--- src/rtl/serial_shift_tx_pkg.sv ---
// -----------------------------------------------------------------------------
// serial_tx_pkg
// Shared types and helpers for the serial_shift_tx transmitter.
//   tx_state_t       : FSM state encoding (IDLE, SHIFT)
//   ST_IDLE/ST_SHIFT : legacy-compatible constants derived from tx_state_t
//   even_parity()    : XOR reduction of a word (words up to 64 bits)
// -----------------------------------------------------------------------------
package serial_tx_pkg;

    typedef enum logic {IDLE, SHIFT} tx_state_t;

    localparam logic [0:0] ST_IDLE  = 1'(IDLE);
    localparam logic [0:0] ST_SHIFT = 1'(SHIFT);

    // Even parity bit: makes the total number of ones (word + bit) even.
    function automatic logic even_parity(input logic [63:0] word);
        return ^word;
    endfunction

endpackage

--- src/rtl/serial_shift_tx_if.sv ---
// -----------------------------------------------------------------------------
// serial_shift_tx_if
// Load handshake and serial-side status bundle of the transmitter.
//   load, data_in : request and parallel word (master -> slave)
//   ready         : transmitter idle, load accepted when load && ready
//   tx            : registered serial output
//   busy, finish  : frame in progress / one-cycle end-of-frame pulse
//   count         : index of the bit currently on tx
//   sender        : live shift-register contents
// Modports: master (datapath side), slave (transmitter side).
// -----------------------------------------------------------------------------
interface serial_shift_tx_if #(
    parameter int unsigned DATA_W = 8
);
    localparam int unsigned CNT_W = $clog2(DATA_W + 1);

    logic              load;
    logic [DATA_W-1:0] data_in;
    logic              ready;
    logic              tx;
    logic              busy;
    logic              finish;
    logic [CNT_W-1:0]  count;
    logic [DATA_W-1:0] sender;

    modport master (
        output load, data_in,
        input  ready, tx, busy, finish, count, sender
    );

    modport slave (
        input  load, data_in,
        output ready, tx, busy, finish, count, sender
    );

endinterface

--- src/rtl/serial_shift_tx_bit_tick_gen.sv ---
// -----------------------------------------------------------------------------
// bit_tick_gen
// Bit-period divider: counts 0..CLKS_PER_BIT-1 and flags the last cycle.
//   clk     : clock, rising edge
//   reset   : synchronous active-high reset
//   restart : realigns the period so the next cycle is cycle 0
//   tick    : high on the last cycle of each bit period
// With CLKS_PER_BIT=1 tick is permanently high.
// -----------------------------------------------------------------------------
module bit_tick_gen #(
    parameter int unsigned CLKS_PER_BIT = 1
) (
    input  logic clk,
    input  logic reset,
    input  logic restart,
    output logic tick
);
    localparam int unsigned TW = (CLKS_PER_BIT > 1) ? $clog2(CLKS_PER_BIT) : 1;

    logic [TW-1:0] r_cnt;

    assign tick = (r_cnt == TW'(CLKS_PER_BIT - 1));

    // Period counter; wraps on tick so bit periods follow back to back.
    always_ff @(posedge clk) begin
        if (reset || restart) begin
            r_cnt <= '0;
        end else if (tick) begin
            r_cnt <= '0;
        end else begin
            r_cnt <= r_cnt + TW'(1);
        end
    end

endmodule

--- src/rtl/serial_shift_tx.sv ---
// -----------------------------------------------------------------------------
// serial_shift_tx
// Parallel-in/serial-out transmitter. Latches a word on load && ready and
// shifts it onto tx one bit per CLKS_PER_BIT clocks, LSB- or MSB-first,
// pulsing finish for one cycle when the frame ends.
//   clk   : clock, rising edge
//   reset : synchronous active-high reset (overrides load)
//   bus   : serial_shift_tx_if.slave (load, data_in, ready, tx, busy,
//           finish, count, sender)
// Build option: SERIAL_SHIFT_TX_PARITY_EN appends one even-parity bit after
// the last data bit (frame becomes DATA_W+1 bits).
// -----------------------------------------------------------------------------
module serial_shift_tx
    import serial_tx_pkg::*;
#(
    parameter int unsigned DATA_W       = 8,
    parameter int unsigned CLKS_PER_BIT = 1,
    parameter int unsigned MSB_FIRST    = 0,
    parameter logic        IDLE_LEVEL   = 1'b1
) (
    input  logic             clk,
    input  logic             reset,
    serial_shift_tx_if.slave bus
);
    localparam int unsigned CNT_W = $clog2(DATA_W + 1);
`ifdef SERIAL_SHIFT_TX_PARITY_EN
    localparam int unsigned LAST_IDX = DATA_W;
`else
    localparam int unsigned LAST_IDX = DATA_W - 1;
`endif

    logic [0:0]        r_state, w_state_nxt;
    logic [DATA_W-1:0] r_sender, w_sender_nxt;
    logic              r_tx, w_tx_nxt;
    logic [CNT_W-1:0]  r_count, w_count_nxt;
    logic              r_busy, w_busy_nxt;
    logic              r_finish, w_finish_nxt;
    logic              w_restart;
    logic              w_tick;
    logic              w_first_bit;
    logic              w_shift_bit;
    logic              w_next_bit;
    logic [DATA_W-1:0] w_shifted;
`ifdef SERIAL_SHIFT_TX_PARITY_EN
    logic              r_par, w_par_nxt;
`endif

    bit_tick_gen #(
        .CLKS_PER_BIT (CLKS_PER_BIT)
    ) u_tick (
        .clk     (clk),
        .reset   (reset),
        .restart (w_restart),
        .tick    (w_tick)
    );

    // Output end of the register depends on bit order; shifting is zero-filled.
    assign w_first_bit = (MSB_FIRST != 0) ? bus.data_in[DATA_W-1] : bus.data_in[0];
    assign w_shift_bit = (MSB_FIRST != 0) ? r_sender[DATA_W-2] : r_sender[1];
    assign w_shifted   = (MSB_FIRST != 0) ? {r_sender[DATA_W-2:0], 1'b0}
                                          : {1'b0, r_sender[DATA_W-1:1]};

`ifdef SERIAL_SHIFT_TX_PARITY_EN
    // After the last data bit the captured parity takes the output slot.
    assign w_next_bit = (r_count == CNT_W'(DATA_W - 1)) ? r_par : w_shift_bit;
`else
    assign w_next_bit = w_shift_bit;
`endif

    // Next-state and next-output logic.
    always_comb begin
        w_state_nxt  = r_state;
        w_sender_nxt = r_sender;
        w_tx_nxt     = r_tx;
        w_count_nxt  = r_count;
        w_busy_nxt   = r_busy;
        w_finish_nxt = 1'b0;
        w_restart    = 1'b0;
`ifdef SERIAL_SHIFT_TX_PARITY_EN
        w_par_nxt    = r_par;
`endif
        case (r_state)
            ST_IDLE: begin
                if (bus.load) begin
                    w_state_nxt  = ST_SHIFT;
                    w_sender_nxt = bus.data_in;
                    w_tx_nxt     = w_first_bit;
                    w_count_nxt  = '0;
                    w_busy_nxt   = 1'b1;
                    w_restart    = 1'b1;
`ifdef SERIAL_SHIFT_TX_PARITY_EN
                    w_par_nxt    = even_parity(64'(bus.data_in));
`endif
                end
            end
            ST_SHIFT: begin
                if (w_tick) begin
                    if (r_count == CNT_W'(LAST_IDX)) begin
                        w_state_nxt  = ST_IDLE;
                        w_sender_nxt = '0;
                        w_tx_nxt     = IDLE_LEVEL;
                        w_count_nxt  = '0;
                        w_busy_nxt   = 1'b0;
                        w_finish_nxt = 1'b1;
                    end else begin
                        w_sender_nxt = w_shifted;
                        w_tx_nxt     = w_next_bit;
                        w_count_nxt  = r_count + CNT_W'(1);
                    end
                end
            end
            default: begin
                w_state_nxt = ST_IDLE;
            end
        endcase
    end

    // State and output registers.
    always_ff @(posedge clk) begin
        if (reset) begin
            r_state  <= ST_IDLE;
            r_sender <= '0;
            r_tx     <= IDLE_LEVEL;
            r_count  <= '0;
            r_busy   <= 1'b0;
            r_finish <= 1'b0;
`ifdef SERIAL_SHIFT_TX_PARITY_EN
            r_par    <= 1'b0;
`endif
        end else begin
            r_state  <= w_state_nxt;
            r_sender <= w_sender_nxt;
            r_tx     <= w_tx_nxt;
            r_count  <= w_count_nxt;
            r_busy   <= w_busy_nxt;
            r_finish <= w_finish_nxt;
`ifdef SERIAL_SHIFT_TX_PARITY_EN
            r_par    <= w_par_nxt;
`endif
        end
    end

    assign bus.ready  = (r_state == ST_IDLE);
    assign bus.tx     = r_tx;
    assign bus.busy   = r_busy;
    assign bus.finish = r_finish;
    assign bus.count  = r_count;
    assign bus.sender = r_sender;

endmodule

--- src/flat_wrapper.sv ---
// flat-port wrapper written by rule: the top's interface ports become plain ports
module serial_shift_tx_flat import serial_tx_pkg::*;
#(
    parameter int unsigned DATA_W       = 8,
    parameter int unsigned CLKS_PER_BIT = 1,
    parameter int unsigned MSB_FIRST    = 0,
    parameter logic        IDLE_LEVEL   = 1'b1
)
  (clk, reset, bus_load, bus_data_in, bus_ready, bus_tx, bus_busy, bus_finish, bus_count, bus_sender);
  serial_shift_tx_if #(.DATA_W(DATA_W)) bus_i ();
  input  logic clk;
  input  logic reset;
  input wire logic [$bits(bus_i.load)-1:0] bus_load;
  input wire logic [$bits(bus_i.data_in)-1:0] bus_data_in;
  output wire logic [$bits(bus_i.ready)-1:0] bus_ready;
  output wire logic [$bits(bus_i.tx)-1:0] bus_tx;
  output wire logic [$bits(bus_i.busy)-1:0] bus_busy;
  output wire logic [$bits(bus_i.finish)-1:0] bus_finish;
  output wire logic [$bits(bus_i.count)-1:0] bus_count;
  output wire logic [$bits(bus_i.sender)-1:0] bus_sender;
  assign bus_i.load = bus_load;
  assign bus_i.data_in = bus_data_in;
  assign bus_ready = bus_i.ready;
  assign bus_tx = bus_i.tx;
  assign bus_busy = bus_i.busy;
  assign bus_finish = bus_i.finish;
  assign bus_count = bus_i.count;
  assign bus_sender = bus_i.sender;
  serial_shift_tx #(.DATA_W(DATA_W), .CLKS_PER_BIT(CLKS_PER_BIT), .MSB_FIRST(MSB_FIRST), .IDLE_LEVEL(IDLE_LEVEL)) u_core (.clk(clk), .reset(reset), .bus(bus_i));
endmodule
--- config.mk ---
export PLATFORM = ihp-sg13g2
export DESIGN_NAME = serial_shift_tx_flat
export DESIGN_NICKNAME = d
export VERILOG_FILES = /design/src/rtl/serial_shift_tx_pkg.sv /design/src/rtl/serial_shift_tx_if.sv /design/src/rtl/serial_shift_tx_bit_tick_gen.sv /design/src/rtl/serial_shift_tx.sv /design/src/flat_wrapper.sv
export SDC_FILE = /design/constraint.sdc
export NUM_CORES = 1
export LEC_CHECK = 0
export BUFFER_PORTS_ARGS = -buffer_cell sg13g2_buf_2
export CORE_AREA = 25 25 88 91
export DETAILED_ROUTE_END_ITERATION = 12
export DIE_AREA = 0 0 113 116
export GPL_TIMING_DRIVEN = 0
export SLEW_MARGIN = 20
export SYNTH_ARGS = -nofsm -noshare
export SYNTH_HDL_FRONTEND = slang
export SYNTH_HIERARCHICAL = 1
export SYNTH_SLANG_ARGS = --single-unit
--- constraint.sdc ---
create_clock -name clk -period 0.9 [get_ports clk]
set_input_delay 0.045 -clock clk [delete_from_list [all_inputs] [get_ports clk]]
set_output_delay 0.045 -clock clk [all_outputs]
set_load 0.005 [all_outputs]
Yosys cells after proc, flatten, opt, wreduce, memory -nomap -nowiden:

Cells that the tools add are included.

* bitwise gates (word level): 2
* reductions and logical operators: 5
* equal/unequal tests: 4
* multiplexer cells: 22
* add/sub/neg operators: 2

Operators with widths (number)
* 2-to-1 mux 8 bit: 2
* one-hot mux 8 bit (2 select lines): 1
* 2-to-1 mux 4 bit: 3
* 2-to-1 mux 1 bit: 11
* one-hot mux 4 bit (2 select lines): 1
* 2-to-1 mux 7 bit: 1
* != test 2 bit (second input constant): 3
* one-hot mux 1 bit (2 select lines): 3
* adder 4 x 1 -> 4 bit (second input constant): 1
* equality test 4 x 3 -> 1 bit (second input constant): 1
* AND reduction 3 bit: 1
* OR reduction 3 bit: 1
* NOT 1 bit: 2
* AND reduction 2 bit: 1
* OR reduction 2 bit: 1
* adder 1 bit (second input constant): 1
* logical OR 1 bit: 1

* output and inout bits: 16
* logic and storage cells: 42
* register bits: 17

Logic depth before layout (Yosys ltp):

Gate-level depths: netlist (run 1).

* depth in word-level cells: 4
* mapped depth: 5
* gate-level depth less buffers: 4

Modules after synthesis:

Netlist (run 1), hierarchy kept.

By module, submodules not included
* serial_shift_tx: cells each 94, area each 1493.2 sq um, instances 1
* bit_tick_gen: cells each 4, area each 70.8 sq um, instances 1

Worst setup path after synthesis (run 1):

No wires, ideal clock.

* kind: register to register
* start: register u_core.r_state
* end: register u_core.r_count[2] (netlist: u_core/bus.count[2])
* period minus slack after synthesis: 0.783 ns
* cell stages (with the launch flop): 4
* setup time: 0.128 ns
* setup slack: 0.117 ns
* data arrival time: 0.655 ns
* buffers on the path: 0
* data required time: 0.772 ns
* cell sequence: dfrbpq_1 -> nand4_1 -> xor2_1 -> nor3_2

* cells in the longest elaborated chain, start to end: 3

RTL lines
* from (decl): RTL line serial_shift_tx.sv:32 `logic [0:0] r_state, w_state_nxt;`
* from (signal assigned): RTL line serial_shift_tx.sv:131 `r_state <= w_state_nxt;`
* NOT 1 bit (no line)
* != test 2 bit (no line)
* AND reduction 2 bit (no line)
* to (signal assigned): RTL line serial_shift_tx.sv:134 `r_count <= w_count_nxt;`
* to (decl): RTL line serial_shift_tx.sv:35 `logic [CNT_W-1:0] r_count, w_count_nxt;`

Several ways; a longest one is shown, not always the timed one.
A chain may end at the register's enable or synchronous reset.

Final worst setup path (run 1):

* start: register u_core.r_state
* end: register u_core.r_count[0] (netlist: u_core/bus.count[0])

The elaborated chain is that of the path after synthesis.

==> results of run 1 <==
-- report_power, final --
group / switching [W] / total, W / internal (W)
combinational: 0.0000863 / 0.000174 / 0.0000873
sequential: 0.0000216 / 0.00109 / 0.00107
clock: 0.000177 / 0.000298 / 0.000120
-- worst min path at each step --
| stage | to | from | depth (start not counted) | slack [ps] |
|---|---|---|---|---|
| 2_1_floorplan | u_core/bus.sender[7] | bus_data_in[7] | 2 | 150 |
| 3_3_place_gp | u_core/bus.sender[7] | bus_data_in[7] | 3 | 230 |
| 3_5_place_dp | u_core/bus.sender[7] | bus_data_in[7] | 3 | 230 |
| 4_1_cts | u_core/bus.sender[7] | bus_data_in[7] | 3 | 10 |
| 5_1_grt | u_core/bus.sender[7] | reset | 2 | 9 |
| 6_report | u_core/bus.sender[7] | reset | 2 | 30 |
-- cell type report --
| cell class | count | area [sq um] |
|---|---|---|
| fillers | 239 | 1889 |
| flip-flops and latches | 17 | 836.4 |
| multi-input cells | 66 | 640.5 |
| repair buffers | 36 | 370.1 |
| tie cells | 18 | 130.6 |
| clock buffers | 5 | 45.36 |
| plain buffers | 5 | 41.73 |
| inverters | 7 | 39.92 |
| clock inverters | 3 | 16.33 |
-- worst max-delay path, delay by kind of cell (launching register included) --
kind | cells | cell delay (ps)
mux | 2 | 290
flops | 1 | 220
simple gates | 1 | 40
buf+inv | 2 | 180
-- kinds of logic (layout without fill, tap and decap cells) --
logic type      Yosys count  count (layout)  synth area share, %
compound gates           38              38                22.39
other cells               3              18                1.392
buf+inv                  12              56                5.221
simple gates             25              25                14.50
mux                       2               2                2.320
xor+xnor                  1               1               0.9281
flops                    17              17                53.25
-- metal layers --
metal / track usage, % / share of wire [%] / vias up
Metal5: 0 / 0 / -
Metal4: 0 / 1.9 / 0
Metal3: 5.151 / 38 / 20
Metal2: 10.55 / 60 / 373
Metal1: - / - / 447
-- state kept, by name (all words and copies together) (netlist names) --
register	cells
u_core/bus.busy	1
u_core/r_state	1
u_core/bus.tx	1
u_core/bus.sender	8
u_core/bus.count	4
u_core/u_tick/r_cnt	1
u_core/bus.finish	1
-- cell usage in the layout, fill, tap and decap left out, drive strengths merged --
| master | count |
|---|---|
| dlygate4sd3 | 1 |
| nand3 | 2 |
| nand4 | 1 |
| nand2 | 4 |
| dfrbpq | 17 |
| nor3 | 3 |
| xor2 | 1 |
| or3 | 1 |
| nor2b | 1 |
| a21o | 1 |
| o21ai | 25 |
| a22oi | 1 |
| tielo | 1 |
| tiehi | 17 |
| and2 | 8 |
| a21oi | 11 |
| mux2 | 2 |
| buf | 45 |
| nor2 | 3 |
| nand2b | 2 |
| inv | 10 |
-- what timing repair did --
action | CTS | global route
pin swaps | 1 | 2
hold endpoints to repair | 0 | 1
setup buffers | 2 | 2
resized for setup | 5 | 11
setup endpoints to repair | 11 | 9
hold buffers | 0 | 1
-- stage by stage --
step	cell area (sq um)	power [W]	TNS, ps	instances
after floorplan	1673	0.001178	0	113
final	2121	0.001558	0	157
after detailed placement	1943	0.001255	-333.9	144
after global placement	1900	0.001246	0	138
after global routing	2121	0.001636	-10.27	157
after CTS	2030	0.001552	0	154
==> impl_metrics.py, run 1 <==
metrics = {
    "placement": {
        "pre_cts_slack_ps": -67.60,
        "gp_congestion": 0.4876,
        "hpwl_um": 2633,
        "io_buffers": 25,
    },
    "cts": {
        "cts-root-buf": "buf_2",
        "clk_latency_ps": 200,
        "cts-buffers-inserted": 5,
        "path_clk_slew_ps": 60,
        "clockBufferDepth": 2,
        "cts_tree": "done",
        "htree_levels": 2,
        "cts.sinks": 17,
    },
    "critical_path": {
        "regToRegEndpoint": "u_core/bus.count[0]",
        "cp.arrival_ps": 930,
        "start_kind": "flop",
        "slowest_delay_ps": 220,
        "crit_top_cell": "mux2_1",
        "critPathLaunch": "u_core/r_state",
        "crit_required_ps": 980,
        "r2r_start": "u_core/r_state",
        "path_cells": "mux2_1 > buf_2 > buf_8 > mux2_1 > nor2_2",
        "cp-end-kind": "flop",
        "slowest_stage": "dfrbpq_2",
        "worstPathMaxFanout": 8,
        "cp-endpoint": "u_core/bus.count[0]",
        "worst_r2r_path_depth": 5,
        "crit_type": "flop to flop",
        "reg2reg_setup_slack_ps": 50,
    },
    "detailed_routing": {
        "drt_iter0_drc": 58,
        "dr.pass1.iters": 4,
        "wl_per_cell_um": 21.80,
        "wl_um": 3423,
        "metal2Wirelength_um": 2041,
        "ant_nets": 0,
        "wl_metal4_um": 64,
        "viasPerCell": 5.350,
        "num_vias": 840,
        "routed-wl-metal3_um": 1316,
        "drc": 0,
    },
    "sta": {
        "relSlewSlack_pct": 92.86,
        "skew_ps": 7.374,
        "setup_viol_count_final": 0,
        "worst_slew_pin_slew_ps": 179.1,
        "timing.final.crit_share_pct": 94.94,
        "period_minus_slack_ps": 854.5,
        "final_hold_viol_count": 0,
        "slew_viol_final": 0,
        "hold_ws_ps": 33.12,
        "drv_fanout": 0,
        "fmax_mhz": 1170,
        "layout_setup_ws_ps": 45.54,
    },
    "logic_synthesis": {
        "synth_top_area_cell": "dfrbpq_1",
        "synth_top_area_share_pct": 53.25,
        "ys_seq_area_share_pct": 53.25,
        "syn_inst": 98,
        "synth_common_cells": "25 x o21ai_1, 17 x dfrbpq_1, 11 x a21oi_1, 8 x and2_1, 6 x inv_1",
        "netlist_area_sq_um": 1564,
        "synth_seq_cells": 17,
        "synthTopCellsByArea": "dfrbpq_1 53%, o21ai_1 15%, a21oi_1 6.4%",
        "ys.flop_type": "dfrbpq_1",
        "yosysWarnings": 5,
        "ys_types": 23,
        "yosysMostFrequentCell": "o21ai_1",
        "postSynthAreaPerCell_sq_um": 15.96,
    },
    "global_route": {
        "grt_max_degree": 9,
        "grt_pass1_vias": 802,
        "gr-total-overflow": 0,
        "grt_pass1_wl_um": 5248,
        "grt_use_total_pct": 3.789,
        "antenna_found_initial": 0,
    },
    "final_layout": {
        "antenna_cells": 0,
        "final_util_pct": 52.90,
        "nets": 167,
        "area_growth_pct": 35.61,
        "drive_gt1_share_pct": 29.30,
    },
    "floorplanning": {
        "core_sq_um": 4010,
        "start_util_pct": 39.00,
        "die_h_um": 116,
        "dieWidth_um": 113,
        "rows": 17,
        "tapCellCount": 0,
        "dieArea_sq_um": 13110,
        "io_pins": 27,
    },
    "pwr": {
        "power_density_nw_per_um2": 734.8,
        "ir_drop_v": 0.005244,
        "leakage_nw": 128.6,
    },
    "status": {
        "status": "completed",
    },
    "min_path": {
        "hold_class": "input pin to flop",
    },
    "run": {
        "maxCapViolations": 0,
    },
}
Power figures use the tool's default switching activity.
==> run 2: changes to the inputs <==
--- a/config.mk
+++ b/config.mk
@@ -6,10 +6,11 @@
 export NUM_CORES = 1
 export LEC_CHECK = 0
 export BUFFER_PORTS_ARGS = -buffer_cell sg13g2_buf_2
-export CORE_AREA = 25 25 88 91
+export CORE_AREA = 20 20 83 86
 export DETAILED_ROUTE_END_ITERATION = 12
-export DIE_AREA = 0 0 113 116
+export DIE_AREA = 0 0 103 106
 export GPL_TIMING_DRIVEN = 0
+export PLACE_DENSITY = 0.65
 export SLEW_MARGIN = 20
 export SYNTH_ARGS = -nofsm -noshare
 export SYNTH_HDL_FRONTEND = slang
==> run 2 against run 1 <==
Net effect: combinational power is 7% lower; die area is 17% lower; worst hold slack worse by 13 ps; sequential share of layout area is 0.83 points higher; non-clock buffer count is 2 lower; core utilization is 2.2 points higher; critical path type unchanged; cell count is 1.3% lower; via count is 1.1% lower; clock power is 1% lower; clock skew is 2.1 ps lower; first-iteration DRC count is 28% lower; worst setup slack worse by 3.5 ps.
==> impl_metrics.py, run 2 (synthesis results as in run 1) <==
metrics = {
    "status": {
        "status": "completed",
    },
    "floorplanning": {
        "tapCellCount": 0,
        "io_pins": 27,
        "die_h_um": 106,
        "start_util_pct": 41.44,
        "rows": 16,
        "core_sq_um": 3774,
        "dieArea_sq_um": 10920,
        "dieWidth_um": 103,
    },
    "sta": {
        "timing.final.crit_share_pct": 95.33,
        "worst_slew_pin_slew_ps": 176.2,
        "final_hold_viol_count": 0,
        "drv_fanout": 0,
        "grt_setup_unrepaired": "false",
        "fmax_mhz": 1166,
        "fin_setup_tns_ps": 0,
        "period_minus_slack_ps": 858.0,
        "skew_ps": 5.251,
        "setup_viol_count_final": 0,
        "slew_viol_final": 0,
        "relSlewSlack_pct": 92.97,
    },
    "critical_path": {
        "slowest_stage": "dfrbpq_2",
        "slowest_delay_ps": 220,
        "cp.arrival_ps": 920,
        "path_cells": "buf_1 > nand4_1 > buf_4 > xor2_1 > nor3_2",
        "crit_required_ps": 960,
        "worst_r2r_path_depth": 5,
        "crit_type": "flop to flop",
        "worstPathMaxFanout": 5,
        "start_kind": "flop",
        "cp-end-kind": "flop",
    },
    "placement": {
        "place_inst": 144,
        "io_buffers": 25,
        "place_area_sq_um": 1943,
        "gp_congestion": 0.5022,
    },
    "detailed_routing": {
        "dr.pass1.iters": 4,
        "viasPerCell": 5.361,
        "num_vias": 831,
        "wl_per_cell_um": 21.45,
        "drt_iter0_drc": 42,
        "drc": 0,
        "ant_nets": 0,
        "wl_um": 3325,
    },
    "pwr": {
        "p_total_w": 0.001542,
        "ir_drop_v": 0.003651,
        "power_density_nw_per_um2": 742.1,
        "leakage_nw": 112.1,
    },
    "min_path": {
        "hold_class": "input pin to flop",
        "whs_path_depth": 3,
    },
    "cts": {
        "cts_hold_buf": 0,
        "clockBufferDepth": 2,
        "cts_tree": "done",
        "cts.sinks": 17,
        "path_clk_slew_ps": 60,
        "clk_latency_ps": 190,
        "cts-buffers-inserted": 5,
        "htree_levels": 2,
        "cts-root-buf": "buf_2",
    },
    "global_route": {
        "grt_use_total_pct": 4.441,
        "antenna_found_initial": 0,
        "grt_pass1_wl_um": 5054,
        "grt_max_degree": 9,
        "grt_pass1_vias": 841,
        "gr-total-overflow": 0,
    },
    "final_layout": {
        "largest_reg_flops": 8,
        "final_common_cell": "buf_2",
        "final_cell_mix": "36 x buf_2, 25 x o21ai_1, 17 x tiehi, 15 x dfrbpq_1, 11 x a21oi_1",
        "antenna_cells": 0,
        "instances_no_fill": 155,
        "final_area_sq_um": 2077,
        "drive_gt1_share_pct": 30.32,
        "nets": 165,
        "area_growth_pct": 32.83,
    },
    "run": {
        "maxCapViolations": 0,
    },
}
-- run 2: cell count changes in the layout (fill, tap and decap cells not counted) --
cell,delta
buf_4,+3
buf_1,-1
dlygate4sd3_1,-1
nor3_1,-1
nor3_2,+1
buf_8,-3
-- run 2: critical path, delay by kind of cell (launching register included) --
kind	cells	cell delay, ps
AND/OR/NAND/NOR	2	200
buffers and inverters	2	210
XOR/XNOR	1	100
flip-flops	1	220
-- run 2: area by class of cell --
cell class                      instances  area [sq um]
Buffer                                  5         41.73
Clock buffer                            5         45.36
Clock inverter                          3         16.33
Fill cell                             236          1696
Inverter                                7         39.92
Multi-Input combinational cell         66         647.7
Sequential cell                        17         836.4
Tie cell                               18         130.6
Timing Repair Buffer                   34         319.3
-- run 2: metal layers --
metal	GRT usage (%)	up-vias	part of all wire, %	wire length, um
Metal5	0	-	0	0
Metal4	0	0	3.1	103
Metal3	7.604	23	47	1550
Metal2	10.57	368	50	1671
Metal1	-	440	-	-
-- run 2: timing repair --
item | 4_1_cts | 5_1_grt
gates resized for setup | 3 | 10
pin swaps | 1 | 2
endpoints found under the setup margin | 13 | 15
setup buffers | 2 | 1
-- run 2: final timing paths --
kind	start	endpoint	slack, ps
worst max-delay path	u_core/r_state	u_core/bus.count[2]	40
worst min register to register	u_core/bus.count[3]	u_core/bus.count[3]	290
worst min-delay path	bus_data_in[7]	u_core/bus.sender[7]	20
worst max register to register	u_core/r_state	u_core/bus.count[2]	40
-- run 2: per-stage QoR --
stage / setup WS (ps) / util, % / hold slack (ps)
finish: 42.03 / 55.05 / 19.67
floorplan: 116.8 / - / 148.1
detailed placement: -57.27 / 51.49 / 225.1
CTS: 10.74 / 53.85 / 15.66
global placement: 14.80 / 50.34 / 219.6
global route: 0.3038 / 55.05 / 13.25
-- run 2: power by group --
| group | internal (W) | switching, W |
|---|---|---|
| logic | 0.0000775 | 0.0000846 |
| registers | 0.00107 | 0.0000203 |
| clock network | 0.000120 | 0.000173 |
